[config.mk]
export PLATFORM = ihp-sg13g2
export DESIGN_NAME = cdb_arbiter
export DESIGN_NICKNAME = d
export VERILOG_FILES = /design/src/rtl/cdb_arbiter_pkg.sv /design/src/rtl/cdb_arbiter_result_fifo.sv /design/src/rtl/cdb_arbiter.sv
export SDC_FILE = /design/constraint.sdc
export NUM_CORES = 1
export LEC_CHECK = 0
export BUFFER_PORTS_ARGS = -buffer_cell sg13g2_buf_4
export CAP_MARGIN = 20
export CORE_ASPECT_RATIO = 0.9
export CORE_MARGIN = 30
export CORE_UTILIZATION = 55
export CTS_CLUSTER_DIAMETER = 40
export DETAILED_ROUTE_END_ITERATION = 8
export PLACE_DENSITY = 0.79
export SLEW_MARGIN = 40
export SYNTH_ARGS = -nofsm -noshare
export SYNTH_HDL_FRONTEND = slang
export SYNTH_SLANG_ARGS = --single-unit
[constraint.sdc]
create_clock -name clk_in -period 2.4 [get_ports clk_in]
set_input_delay 0.24 -clock clk_in [delete_from_list [all_inputs] [get_ports clk_in]]
set_output_delay 0.24 -clock clk_in [all_outputs]
set_load 0.02 [all_outputs]
[src/rtl/cdb_arbiter_pkg.sv]
// -----------------------------------------------------------------------------
// cdb_arbiter_pkg
// Shared constants and helpers for the common data bus arbiter.
//   DEF_ROB_BIT     default ROB tag width
//   CDB_FIFO_DEPTH  default entries per source FIFO
//   src_e           bus source encoding (SRC_ALU = 0, SRC_LSB = 1)
//   pick_source()   round-robin winner between the two FIFO heads
// -----------------------------------------------------------------------------
package cdb_arbiter_pkg;

   localparam int DEF_ROB_BIT    = 4;
   localparam int CDB_FIFO_DEPTH = 2;

   typedef enum logic {
      SRC_ALU = 1'b0,
      SRC_LSB = 1'b1
   } src_e;

   // With both heads present the source that did not win last time goes next;
   // with one head present it wins outright. The result is only meaningful
   // when at least one head exists.
   function automatic src_e pick_source(input logic has_alu,
                                        input logic has_lsb,
                                        input src_e last_grant);
      if (has_alu && has_lsb)
         return (last_grant == SRC_ALU) ? SRC_LSB : SRC_ALU;
      else if (has_lsb)
         return SRC_LSB;
      else
         return SRC_ALU;
   endfunction

endpackage

[src/rtl/cdb_arbiter_result_fifo.sv]
// -----------------------------------------------------------------------------
// result_fifo
// Circular buffer of completed results for one CDB source.
//   clk_in, rst_in   clock, asynchronous active-high reset
//   push, din        write one entry (caller guarantees !full)
//   pop, dout        remove the head (caller guarantees !empty); dout is the
//                    current head, valid whenever !empty
//   flush            drop every entry; wins over push/pop
//   full, empty      occupancy flags derived from the registered count
// -----------------------------------------------------------------------------
module result_fifo #(
   parameter int WIDTH   = 36,
   parameter int DEPTH   = 2,
   parameter int PTR_BIT = 1
) (
   input  logic             clk_in,
   input  logic             rst_in,
   input  logic             push,
   input  logic             pop,
   input  logic             flush,
   input  logic [WIDTH-1:0] din,
   output logic [WIDTH-1:0] dout,
   output logic             full,
   output logic             empty
);

   localparam logic [PTR_BIT:0] FULL_COUNT = DEPTH[PTR_BIT:0];

   logic [WIDTH-1:0]   mem [DEPTH];
   logic [PTR_BIT-1:0] wr_ptr;
   logic [PTR_BIT-1:0] rd_ptr;
   logic [PTR_BIT:0]   count;

   assign full  = (count == FULL_COUNT);
   assign empty = (count == '0);
   assign dout  = mem[rd_ptr];

   // Pointers wrap for free because DEPTH is a power of two.
   always_ff @(posedge clk_in or posedge rst_in) begin
      if (rst_in) begin
         wr_ptr <= '0;
         rd_ptr <= '0;
         count  <= '0;
      end else if (flush) begin
         wr_ptr <= '0;
         rd_ptr <= '0;
         count  <= '0;
      end else begin
         if (push) wr_ptr <= wr_ptr + 1'b1;
         if (pop)  rd_ptr <= rd_ptr + 1'b1;
         case ({push, pop})
            2'b10:   count <= count + 1'b1;
            2'b01:   count <= count - 1'b1;
            default: count <= count;
         endcase
      end
   end

   // NOTE: storage carries no reset; an entry is only ever read after the
   // count says it was written, so clearing it would cost logic for nothing.
   always_ff @(posedge clk_in) begin
      if (push && !flush) mem[wr_ptr] <= din;
   end

endmodule

[src/rtl/cdb_arbiter.sv]
// -----------------------------------------------------------------------------
// cdb_arbiter
// Shares the common data bus between the ALU and the LSB. Each source pushes
// results into its own FIFO; one head per cycle is popped round-robin and
// broadcast from registers.
//   clk_in, rst_in, rdy_in  clock, async active-high reset, global enable
//   rob_clear_up            misprediction flush: empties both FIFOs
//   alu_*                   ALU result in (tag, value, next_pc) / alu_ready
//   lsb_*                   LSB result in (tag, value) / lsb_ready
//   cdb_*                   registered broadcast; cdb_next_pc is 0 for LSB,
//                           cdb_src 0 = ALU, 1 = LSB
// -----------------------------------------------------------------------------
module cdb_arbiter
   import cdb_arbiter_pkg::*;
#(
   parameter int ROB_BIT    = DEF_ROB_BIT,
   parameter int FIFO_DEPTH = CDB_FIFO_DEPTH,
   parameter int PTR_BIT    = 1
) (
   input  logic               clk_in,
   input  logic               rst_in,
   input  logic               rdy_in,
   input  logic               rob_clear_up,
   input  logic               alu_valid,
   input  logic [ROB_BIT-1:0] alu_rob_entry,
   input  logic [31:0]        alu_value,
   input  logic [31:0]        alu_next_pc,
   output logic               alu_ready,
   input  logic               lsb_valid,
   input  logic [ROB_BIT-1:0] lsb_rob_entry,
   input  logic [31:0]        lsb_value,
   output logic               lsb_ready,
   output logic               cdb_valid,
   output logic [ROB_BIT-1:0] cdb_rob_entry,
   output logic [31:0]        cdb_value,
   output logic [31:0]        cdb_next_pc,
   output logic               cdb_src
);

   localparam int ALU_W = ROB_BIT + 64;
   localparam int LSB_W = ROB_BIT + 32;

   logic [ALU_W-1:0] alu_din, alu_dout;
   logic [LSB_W-1:0] lsb_din, lsb_dout;
   logic             alu_full, alu_empty, lsb_full, lsb_empty;
   logic             active, flush;
   logic             alu_push, lsb_push, alu_pop, lsb_pop;
   logic             any_head;
   src_e             winner;
   src_e             last_grant;

   assign active = rdy_in && !rob_clear_up;
   assign flush  = rdy_in &&  rob_clear_up;

   // Ready looks only at registered occupancy: a full FIFO refuses a push even
   // when its head leaves on the same edge.
   assign alu_ready = active && !alu_full;
   assign lsb_ready = active && !lsb_full;
   assign alu_push  = alu_valid && alu_ready;
   assign lsb_push  = lsb_valid && lsb_ready;

   assign any_head = !alu_empty || !lsb_empty;
   assign winner   = pick_source(!alu_empty, !lsb_empty, last_grant);
   assign alu_pop  = active && any_head && (winner == SRC_ALU);
   assign lsb_pop  = active && any_head && (winner == SRC_LSB);

   assign alu_din = {alu_rob_entry, alu_value, alu_next_pc};
   assign lsb_din = {lsb_rob_entry, lsb_value};

   result_fifo #(.WIDTH(ALU_W), .DEPTH(FIFO_DEPTH), .PTR_BIT(PTR_BIT)) u_alu_fifo (
      .clk_in (clk_in),
      .rst_in (rst_in),
      .push   (alu_push),
      .pop    (alu_pop),
      .flush  (flush),
      .din    (alu_din),
      .dout   (alu_dout),
      .full   (alu_full),
      .empty  (alu_empty)
   );

   result_fifo #(.WIDTH(LSB_W), .DEPTH(FIFO_DEPTH), .PTR_BIT(PTR_BIT)) u_lsb_fifo (
      .clk_in (clk_in),
      .rst_in (rst_in),
      .push   (lsb_push),
      .pop    (lsb_pop),
      .flush  (flush),
      .din    (lsb_din),
      .dout   (lsb_dout),
      .full   (lsb_full),
      .empty  (lsb_empty)
   );

   // Broadcast register. With rdy_in low everything holds so downstream
   // consumers, which also gate on rdy_in, see each broadcast exactly once.
   // The payload fields hold when nothing is granted; only cdb_valid drops.
   // NOTE: sequential state uses non-blocking assignments so every register
   // samples pre-edge values regardless of statement order.
   always_ff @(posedge clk_in or posedge rst_in) begin
      if (rst_in) begin
         last_grant    <= SRC_LSB;
         cdb_valid     <= 1'b0;
         cdb_rob_entry <= '0;
         cdb_value     <= '0;
         cdb_next_pc   <= '0;
         cdb_src       <= SRC_ALU;
      end else if (rdy_in) begin
         if (rob_clear_up || !any_head) begin
            cdb_valid <= 1'b0;
         end else begin
            last_grant <= winner;
            cdb_valid  <= 1'b1;
            cdb_src    <= winner;
            if (winner == SRC_LSB) begin
               cdb_rob_entry <= lsb_dout[LSB_W-1:32];
               cdb_value     <= lsb_dout[31:0];
               cdb_next_pc   <= '0;
            end else begin
               cdb_rob_entry <= alu_dout[ALU_W-1:64];
               cdb_value     <= alu_dout[63:32];
               cdb_next_pc   <= alu_dout[31:0];
            end
         end
      end
   end

endmodule
==> results of run 1 <==
-- worst min path at each step --
stage                                               start                         endpoint  cells after the start  slack (ps)
after floorplan           u_alu_fifo.mem[0][58]$_DFFE_PP_  u_alu_fifo.mem[0][58]$_DFFE_PP_                      1         300
final                                              rdy_in            cdb_valid$_DFFE_PP0P_                      2          90
after global routing                        lsb_value[23]  u_lsb_fifo.mem[0][23]$_DFFE_PP_                      2          50
after global placement          cdb_value[13]$_DFFE_PP0P_        cdb_value[13]$_DFFE_PP0P_                      2         270
after CTS                                          rdy_in            cdb_valid$_DFFE_PP0P_                      2          70
after detailed placement      cdb_next_pc[28]$_DFFE_PP0P_      cdb_next_pc[28]$_DFFE_PP0P_                      2         280
-- flip-flops by register name, summed over array words and instances (netlist names), 2 cells and up --
name and count:
u_alu_fifo.mem 136, u_lsb_fifo.mem 72, cdb_next_pc 32, cdb_value 32
cdb_rob_entry 4, u_alu_fifo.count 2, u_lsb_fifo.count 2
-- through the flow --
stage / util / std cells / total power, uW / area [um^2] / hold slack, ps
floorplan: - / 1233 / 11300 / 24900 / 297
global placement: 0.649 / 1445 / 12500 / 27100 / 275
finish: 0.727 / 1549 / 18300 / 30400 / 92.7
CTS: 0.727 / 1549 / 18500 / 30400 / 68.5
detailed placement: 0.649 / 1445 / 12600 / 27100 / 279
global route: 0.727 / 1549 / 19000 / 30400 / 53.7
-- where the power goes --
group	internal [uW]	switching, uW	total, uW
clock	4080	1700	5780
sequential	8640	588	9230
combinational	1790	1540	3340
total	14500	3830	18300
-- cell type report --
| type | count | area (um^2) |
|---|---|---|
| fillers | 1726 | 11400 |
| inverters | 9 | 49.0 |
| multi-input cells | 652 | 8050 |
| tie cells | 208 | 1510 |
| clock buffers | 75 | 3050 |
| flip-flops and latches | 287 | 14100 |
| repair buffers | 289 | 3470 |
| clock inverters | 29 | 201 |
-- metal layers --
metal,global-route usage,vias up,wire (um)
Metal2,0.198,3724,24100
Metal5,0,-,0
Metal4,0.00133,0,838
Metal1,-,4580,-
Metal3,0.131,107,19300
-- kinds of logic after synthesis --
logic type,Yosys count,share of synthesized area
flops,287,0.600
mux,246,0.190
simple gates,209,0.0757
compound gates,197,0.0771
buf+inv,86,0.0569
other cells,1,0.000310
-- worst max-delay path, stage by stage, from the launching register on --
cell	delay, ps
dfrbpq_1	230
or2_1	200
o21ai_1	190
buf_1	210
buf_1	200
buf_1	170
buf_1	190
nand2_1	100
o21ai_1	50
-- cells in the final DEF, fill, tap and decap left out, drive strengths merged --
cell type | netlist | routed
a21oi | 70 | 70
o21ai | 119 | 119
nor2b | 69 | 69
a22oi | 4 | 4
inv | 9 | 38
buf | 77 | 364
mux2 | 246 | 246
nor2 | 6 | 6
nand2b | 42 | 42
nand2 | 73 | 73
nand3 | 7 | 7
nor3 | 1 | 1
a21o | 4 | 4
and2 | 6 | 6
nand4 | 2 | 2
dfrbpq | 287 | 287
or2 | 3 | 3
tiehi | 1 | 208
==> qor.csv, run 1 <==
metric,value,unit
Fin. Hold Viols,0,
Peak VDD IR,8.97,mV
status,"complete, no violations",
worst path required time,2590,ps
core area,41800,um^2
Die Area,71000,um^2
Post-CTS Resized,0,
row count,51,
P&R area growth vs syn,29.6,%
I/O Pins,182,
Post-Route WL,44.2,mm
antenna cell count,0,
Root Buffer,buf_8,
clock tree from TritonCTS,done,
reg2reg path depth,8,
r2r startpoint,u_alu_fifo.count[1]$_DFFE_PP0P_,
die extent in x,278,um
flop-to-flop setup slack,730,ps
1st-iter DRT viols,376,
sequential fraction of the synthesis area,0.600,
GRT Overall Usage,0.0811,
worst hold path type,input port to flip-flop,
initial antenna violation count,0,
pins over their slew limit,0,
post-detail-place hpwl,34.8,mm
grt ovf,0,
Synth Warn #,1,
CP Launch Point,u_alu_fifo.count[1]$_DFFE_PP0P_,
synthesized flop and latch total,287,
CP max FO,8,
# setup viols final,0,
clock-pin slew on the worst setup and hold paths,20,ps
Syn Inst Count,1026,
CP endpoint kind,flip-flop,
Final Cycle Share,0.694,
Lkg Pwr,0.988,uW
max-fanout violation count,0,
DR pass1 iterations,4,
"Avg Cell Area, Syn",22.9,um^2
clock buffer depth,3,
Hold Buf Count CTS,0,
share of cells above drive strength 1,0.189,
Critical Path Start Type,flip-flop,
reg2reg end,cdb_value[25]$_DFFE_PP0P_,
DRC errors left,0,
Max Cap Viol,0,
total number of vias,8411,
starting density of the core,0.561,
DR WL/cell,28.5,um
Synth top cells by count,"287 x dfrbpq_1, 246 x mux2_1, 119 x o21ai_1, 73 x nand2_1, 70 x a21oi_1",
Nets,1618,
Yosys top cell by area,dfrbpq_1,
gp weighted congestion,0.545,
die height,256,um
Yosys top cell area share,0.600,
largest net degree at the start of global routing,9,
CTS Buf Count,61,
f_max,0.600,GHz
synth top area cells,"dfrbpq_1 60%, mux2_1 19%, o21ai_1 4.6%, a21oi_1 2.7%, nor2b_1 2.6%",
Port Buffers,181,
Skew-Pair Late Insertion Delay,330,ps
Final WS setup,734,ps
CTS Sinks,287,
setup slack after placement,656,ps
RSZ-0062 raised after global routing,false,
Main synth FF type,dfrbpq_1,
worst-margin pin slew,436,ps
CTS HTree Levels,3,
Setup Skew,12.6,ps
Slew headroom,0.826,
vias in the first global route,9202,
first-pass GRT wire length,66.7,mm
min cycle time layout,1670,ps
kind of critical path,flip-flop to flip-flop,
Pwr Density,604,nW/um^2
post-synthesis instance area,23400,um^2
most common cell in the synthesized netlist,dfrbpq_1,
Yosys cell types,25,
Crit path arrival time,1860,ps
Tap Count,0,
post-CTS setup buffers,0,
vias per cell,5.43,
Total Neg Setup Slack,0,ps
Final ANT Viol Nets,0,
Setup crit end,cdb_value[25]$_DFFE_PP0P_,
No activity file was read; power rests on OpenSTA's default activity.
==> inputs of run 2 (changes only) <==
--- a/config.mk
+++ b/config.mk
@@ -5,6 +5,7 @@
 export SDC_FILE = /design/constraint.sdc
 export NUM_CORES = 1
 export LEC_CHECK = 0
+export ABC_AREA = 1
 export BUFFER_PORTS_ARGS = -buffer_cell sg13g2_buf_4
 export CAP_MARGIN = 20
 export CORE_ASPECT_RATIO = 0.9
==> constraint.sdc (replaced) <==
create_clock -name clk_in -period 1.6 [get_ports clk_in]
set_input_delay 0.16 -clock clk_in [delete_from_list [all_inputs] [get_ports clk_in]]
set_output_delay 0.16 -clock clk_in [all_outputs]
set_load 0.02 [all_outputs]
==> run 2 against run 1 <==
Against the previous run:
- critical path depth is 1 higher
- worst hold slack worse by 69 ps
- final cell count is 25% higher
- count of clock-buffer cells in the layout is 10 lower
- design area is 3.9% higher
- non-clock buffer count is 118 higher
- routed wire length is 14% higher
- combinational power is 120% higher
- first-iteration DRC count is 31% higher
- fmax is 14% higher
- utilization is 2.5 points higher
- area after synthesis is 0.74% higher
==> qor.csv, run 2 <==
metric,value,unit
CP max stage delay,230,ps
CP most frequent cell,buf_1,
Setup Skew,9.75,ps
1st-iter DRT viols,493,
Flop pwr share,0.512,
post-detail-place hpwl,38.3,mm
top flop regs,"u_alu_fifo.mem (136), u_lsb_fifo.mem (72)",
Yosys top cell by area,dfrbpq_1,
synthesized flop and latch total,287,
Die Area,71400,um^2
# setup viols final,0,
most flop-heavy register,u_alu_fifo.mem,
net load switching power,7700,uW
Final Hold Slack,23.6,ps
largest net degree at the start of global routing,9,
Main synth FF type,dfrbpq_1,
Metal4 wire len,1.04,mm
Final Cycle Share,0.917,
Worst Path Buf+Inv,5,
CTS Buf Count,57,
min cycle time layout,1470,ps
Power Internal,23000,uW
most common cell in the synthesized netlist,dfrbpq_1,
clock-pin slew on the worst setup and hold paths,30,ps
Critical Path Start Type,flip-flop,
simple-gate portion of the synthesized area,0.104,
Total Neg Setup Slack,0,ps
row count,51,
Synth Warn #,1,
GRT Overall Usage,0.0907,
die extent in x,278,um
synth top area cells,"dfrbpq_1 60%, o21ai_1 9.6%, nand2_1 5.8%, mux2_1 5.4%, a21oi_1 5.0%",
Yosys top cell area share,0.595,
post-synthesis instance area,23600,um^2
core area,42000,um^2
kind of cell adding the most delay to the critical path,buffers and inverters,
clock buffer depth,3,
Syn Inst Count,1317,
r2r startpoint,u_lsb_fifo.count[0]$_DFFE_PP0P_,
Logic pwr share,0.237,
vias in the first global route,10800,
Tap Count,0,
Slew headroom,0.876,
pins over their slew limit,0,
Final ANT Viol Nets,0,
DR WL/cell,25.9,um
CTS HTree Levels,3,
Root Buffer,buf_8,
Lkg Pwr,0.930,uW
sequential fraction of the synthesis area,0.595,
worst path required time,1780,ps
die height,257,um
antenna cell count,0,
Skew-Pair Late Insertion Delay,320,ps
cells along the critical path,"inv_1, a21oi_2, nand2_1, nor2b_2, buf_1, buf_2, buf_1, buf_8, o21ai_1",
initial antenna violation count,0,
main combinational cell family by area after synthesis,compound AO/OA/AOI/OAI gates,
Post-Route WL,50.2,mm
"Slowest-stage cell, CP",dfrbpq_1,
max-fanout violation count,0,
gp weighted congestion,0.533,
Fill cells,1692,
worst-margin pin slew,312,ps
flop-to-flop setup slack,130,ps
routed wl Metal3,20.3,mm
DR pass1 iterations,4,
total number of vias,10500,
Compound-Gate Fraction of Synth Area,0.151,
max reg flops,136,
Final Cell Area,31600,um^2
"Avg Cell Area, Syn",17.9,um^2
reg2reg path depth,9,
worst hold path type,input port to flip-flop,
XOR/XNOR share of the synthesized area,0.00184,
number of cells on the critical path,9,
"most common cell after layout, fill and taps aside",dfrbpq_1,
Synth top cells by count,"287 x dfrbpq_1, 251 x o21ai_1, 190 x nand2_1, 153 x inv_1, 131 x a21oi_1",
most frequent cells in the layout,"287 x dfrbpq_1, 251 x o21ai_1, 208 x tiehi",
Yosys cell types,28,
grt ovf,0,
clock tree from TritonCTS,done,
starting density of the core,0.562,
first-pass GRT wire length,75.9,mm
CTS Sinks,287,
DRC errors left,0,
Layout Cells excl Fill,1938,
Port Buffers,181,
P&R area growth vs syn,33.7,%
CP max FO,8,
kind of critical path,flip-flop to flip-flop,
Setup crit end,u_lsb_fifo.mem[1][3]$_DFFE_PP_,
Clock Power Share,0.252,
f_max,0.681,GHz
# placed instances,1790,
CP Launch Point,u_lsb_fifo.count[0]$_DFFE_PP0P_,
I/O Pins,182,
Pwr Density,972,nW/um^2
reg2reg end,u_lsb_fifo.mem[1][3]$_DFFE_PP_,
Post-CTS Resized,0,
share of cells above drive strength 1,0.166,
DP Area,27900,um^2
CP endpoint kind,flip-flop,
Max Cap Viol,0,
Nets,2014,
status,"complete, no violations",
Fin. Hold Viols,0,
switch share,0.251,
Peak VDD IR,14.3,mV
final core occ,0.752,
Crit path arrival time,1650,ps
WL Metal2,28.9,mm
mux contribution to synthesized area,0.0538,
hold path start,alu_value[7],
vias per cell,5.41,
run 2: cell types whose count changed in the layout (fill, tap and decap cells not counted), sizes merged, moves of 6 or more:
| cell | previous run | this run |
|---|---|---|
| a21oi | 70 | 137 |
| and2 | 6 | 0 |
| buf | 364 | 417 |
| dlygate4sd3 | 0 | 55 |
| inv | 38 | 185 |
| mux2 | 246 | 70 |
| nand2 | 73 | 193 |
| nand2b | 42 | 2 |
| nor2 | 6 | 82 |
| nor2b | 69 | 32 |
| o21ai | 119 | 251 |
run 2: worst min-delay path by stage:
stage               slack [ps]                         endpoint  depth (start not counted)
global route                 1  u_lsb_fifo.mem[1][23]$_DFFE_PP_                          3
global placement           280  u_alu_fifo.mem[0][13]$_DFFE_PP_                          2
detailed placement         280  u_alu_fifo.mem[0][21]$_DFFE_PP_                          2
finish                      20  u_alu_fifo.mem[1][39]$_DFFE_PP_                          3
floorplan                  260   u_lsb_fifo.mem[1][0]$_DFFE_PP_                          2
CTS                        0.2  u_lsb_fifo.mem[1][13]$_DFFE_PP_                          3
run 2: final cells by class:
cell class | instances | area, um^2 | area share
repair buffers | 407 | 4970 | 0.157
multi-input cells | 786 | 7360 | 0.233
tie cells | 208 | 1510 | 0.0478
flip-flops and latches | 287 | 14100 | 0.445
clock inverters | 28 | 220 | 0.00695
clock buffers | 65 | 2600 | 0.0823
inverters | 157 | 867 | 0.0275
run 2: cells by family after synthesis:
logic type / Yosys count
AOI/OAI and AO/OA: 390
DFF: 287
other: 1
muxes: 70
xor gates and xnor gates: 3
buffers and inverters: 243
and+or+nand+nor: 323
run 2: metrics by stage:
stage	setup WS, ps	power, uW
6_report	132	30700
5_1_grt	-3.32	32000
4_1_cts	131	30700
3_5_place_dp	107	22800
3_3_place_gp	208	22500
2_1_floorplan	543	19900
run 2: what timing repair did:
| action | CTS | global route |
|---|---|---|
| hold endpoints to repair | 34 | 23 |
| setup buffers | 0 | 0 |
| hold buffers | 34 | 21 |
run 2: layer usage:
layer / share of wire / track usage
Metal5: 0 / 0
Metal4: 0.021 / 0
Metal2: 0.58 / 0.239
Metal3: 0.40 / 0.135
run 2: tightest hold or removal path, delay by kind of cell:
family | cells | cell delay [ps]
buffers and inverters | 1 | 60
AND/OR/NAND/NOR | 1 | 40
AO/OA/AOI/OAI | 1 | 40
run 2: power by group through the flow:
stage	Sequential, uW	Combinational [uW]	Clock, uW
floorplan	15800	4130	0
global placement	15600	6860	0
detailed placement	15700	7070	0
CTS	15700	7230	7750
global route	15900	8050	8030
finish	15700	7260	7740
==> inputs of run 3 (changes only) <==
--- a/config.mk
+++ b/config.mk
@@ -14,6 +14,7 @@
 export CTS_CLUSTER_DIAMETER = 40
 export DETAILED_ROUTE_END_ITERATION = 8
 export PLACE_DENSITY = 0.79
+export RECOVER_POWER = 25
 export SLEW_MARGIN = 40
 export SYNTH_ARGS = -nofsm -noshare
 export SYNTH_HDL_FRONTEND = slang
==> run 3 against run 2 <==
Against the previous run:
- sequential power hardly changed
- register-to-register slack hardly changed
- final cell count unchanged
- critical endpoint unchanged
- non-clock buffer count did not move
==> qor.csv, run 3 (synthesis gave the netlist of run 2 again) <==
metric,value,unit
status,"complete, no violations",
initial antenna violation count,0,
clock buffer depth,3,
max reg flops,136,
Lkg Pwr,0.936,uW
most flop-heavy register,u_alu_fifo.mem,
worst path required time,1780,ps
cells along the critical path,"inv_1, a21oi_2, nand2_1, nor2b_2, buf_1, buf_2, buf_1, buf_8, o21ai_1",
vias per cell,5.41,
Nets,2014,
CTS HTree Levels,3,
# setup viols final,0,
CP endpoint kind,flip-flop,
Final ANT Viol Nets,0,
die extent in x,278,um
largest net degree at the start of global routing,9,
gp weighted congestion,0.533,
DR WL/cell,26.0,um
switch share,0.252,
Fin. Hold Viols,0,
GRT Overall Usage,0.0907,
Post-Route WL,50.3,mm
Critical Path Start Type,flip-flop,
min cycle time layout,1470,ps
grt ovf,0,
Post-CTS Resized,0,
Clock Power Share,0.254,
total number of vias,10500,
CP most frequent cell,buf_1,
CTS Buf Count,57,
die height,257,um
CP max FO,8,
Worst Path Buf+Inv,5,
Peak VDD IR,14.4,mV
net load switching power,7700,uW
Tap Count,0,
clock tree from TritonCTS,done,
register area,14100,um^2
Die Area,71400,um^2
Flop pwr share,0.514,
1st-iter DRT viols,491,
vias in the first global route,10800,
worst-margin pin slew,309,ps
DRC errors left,0,
Max Cap Viol,0,
Pwr Density,973,nW/um^2
Final WS setup,125,ps
post-detail-place hpwl,38.3,mm
share of cells above drive strength 1,0.147,
"most common cell after layout, fill and taps aside",dfrbpq_1,
kind of critical path,flip-flop to flip-flop,
Power Internal,22800,uW
CP max stage delay,230,ps
kind of cell adding the most delay to the critical path,buffers and inverters,
setup slack after placement,107,ps
P&R area growth vs syn,32.7,%
pins over their slew limit,0,
Skew-Pair Late Insertion Delay,320,ps
Final Cycle Share,0.922,
I/O Pins,182,
Port Buffers,181,
core area,42000,um^2
clock-pin slew on the worst setup and hold paths,30,ps
most frequent cells in the layout,"287 x dfrbpq_1, 251 x o21ai_1, 208 x tiehi",
row count,51,
Setup Skew,9.37,ps
f_max,0.678,GHz
max-fanout violation count,0,
DR pass1 iterations,4,
Logic pwr share,0.232,
antenna cell count,0,
Root Buffer,buf_8,
starting density of the core,0.562,
Multi-input gate area,7360,um^2
first-pass GRT wire length,75.9,mm
Fill cells,1719,
CTS Sinks,287,
Slew headroom,0.877,
final core occ,0.746,
worst hold path type,input port to flip-flop,
Crit path arrival time,1660,ps
top flop regs,"u_alu_fifo.mem (136), u_lsb_fifo.mem (72)",
"Slowest-stage cell, CP",dfrbpq_1,
## run 3: timing repair
action                    CTS  global route
setup buffers               0             0
hold endpoints to repair   34            23
hold buffers               34            21
## run 3: power groups by stage
stage | registers (uW) | clock network, uW | logic, uW
after floorplan | 15800 | 0 | 4130
after global placement | 15600 | 0 | 6860
after detailed placement | 15700 | 0 | 7070
after CTS | 15700 | 7750 | 7230
after global routing | 15900 | 8030 | 7840
final | 15700 | 7740 | 7060
## run 3: path summary, 6_finish.rpt
path                                                      start                              end  slack, ps  depth (start not counted)
worst max-delay path            u_lsb_fifo.count[0]$_DFFE_PP0P_   u_lsb_fifo.mem[1][3]$_DFFE_PP_        130                          9
worst min-delay path                               alu_value[7]  u_alu_fifo.mem[1][39]$_DFFE_PP_         30                          3
worst max register to register  u_lsb_fifo.count[0]$_DFFE_PP0P_   u_lsb_fifo.mem[1][3]$_DFFE_PP_        130                          9
worst min register to register   u_alu_fifo.mem[0][2]$_DFFE_PP_   u_alu_fifo.mem[0][2]$_DFFE_PP_        280                          2
max in group asynchronous                                rst_in        cdb_value[30]$_DFFE_PP0P_        600                          4
min in group asynchronous                                rst_in       cdb_next_pc[3]$_DFFE_PP0P_        360                          2
## run 3: worst register-to-register path: stages (launching register included)
cell,delay (ps)
dfrbpq_1,230
inv_1,90
a21oi_2,90
nand2_1,140
nor2b_2,200
buf_1,140
buf_2,80
buf_1,160
buf_8,120
o21ai_1,100
## run 3: layout make-up
| cell class | count | area share |
|---|---|---|
| tie | 208 | 0.0481 |
| clock buffer | 65 | 0.0829 |
| timing repair buffer | 407 | 0.151 |
| multi-input combinational | 786 | 0.235 |
| clock inverter | 28 | 0.00700 |
| inverter | 157 | 0.0276 |
| sequential | 287 | 0.448 |
## run 3: per-stage QoR
step	area [um^2]	cells	hold WS (ps)	TNS [ps]	total power [uW]
3_3_place_gp	27900	1788	275	0	22500
4_1_cts	31200	1917	0.205	0	30700
3_5_place_dp	27900	1790	279	0	22800
5_1_grt	31400	1938	1.04	-3.32	31800
2_1_floorplan	25100	1524	259	0	19900
6_report	31400	1938	25.2	0	30500
## run 3: metal layers
| layer | GRT usage | vias to the layer above | wire length (um) |
|---|---|---|---|
| Metal5 | 0 | - | 0 |
| Metal4 | 0 | 0 | 893 |
| Metal3 | 0.135 | 175 | 20300 |
| Metal2 | 0.239 | 4794 | 29100 |
| Metal1 | - | 5511 | - |
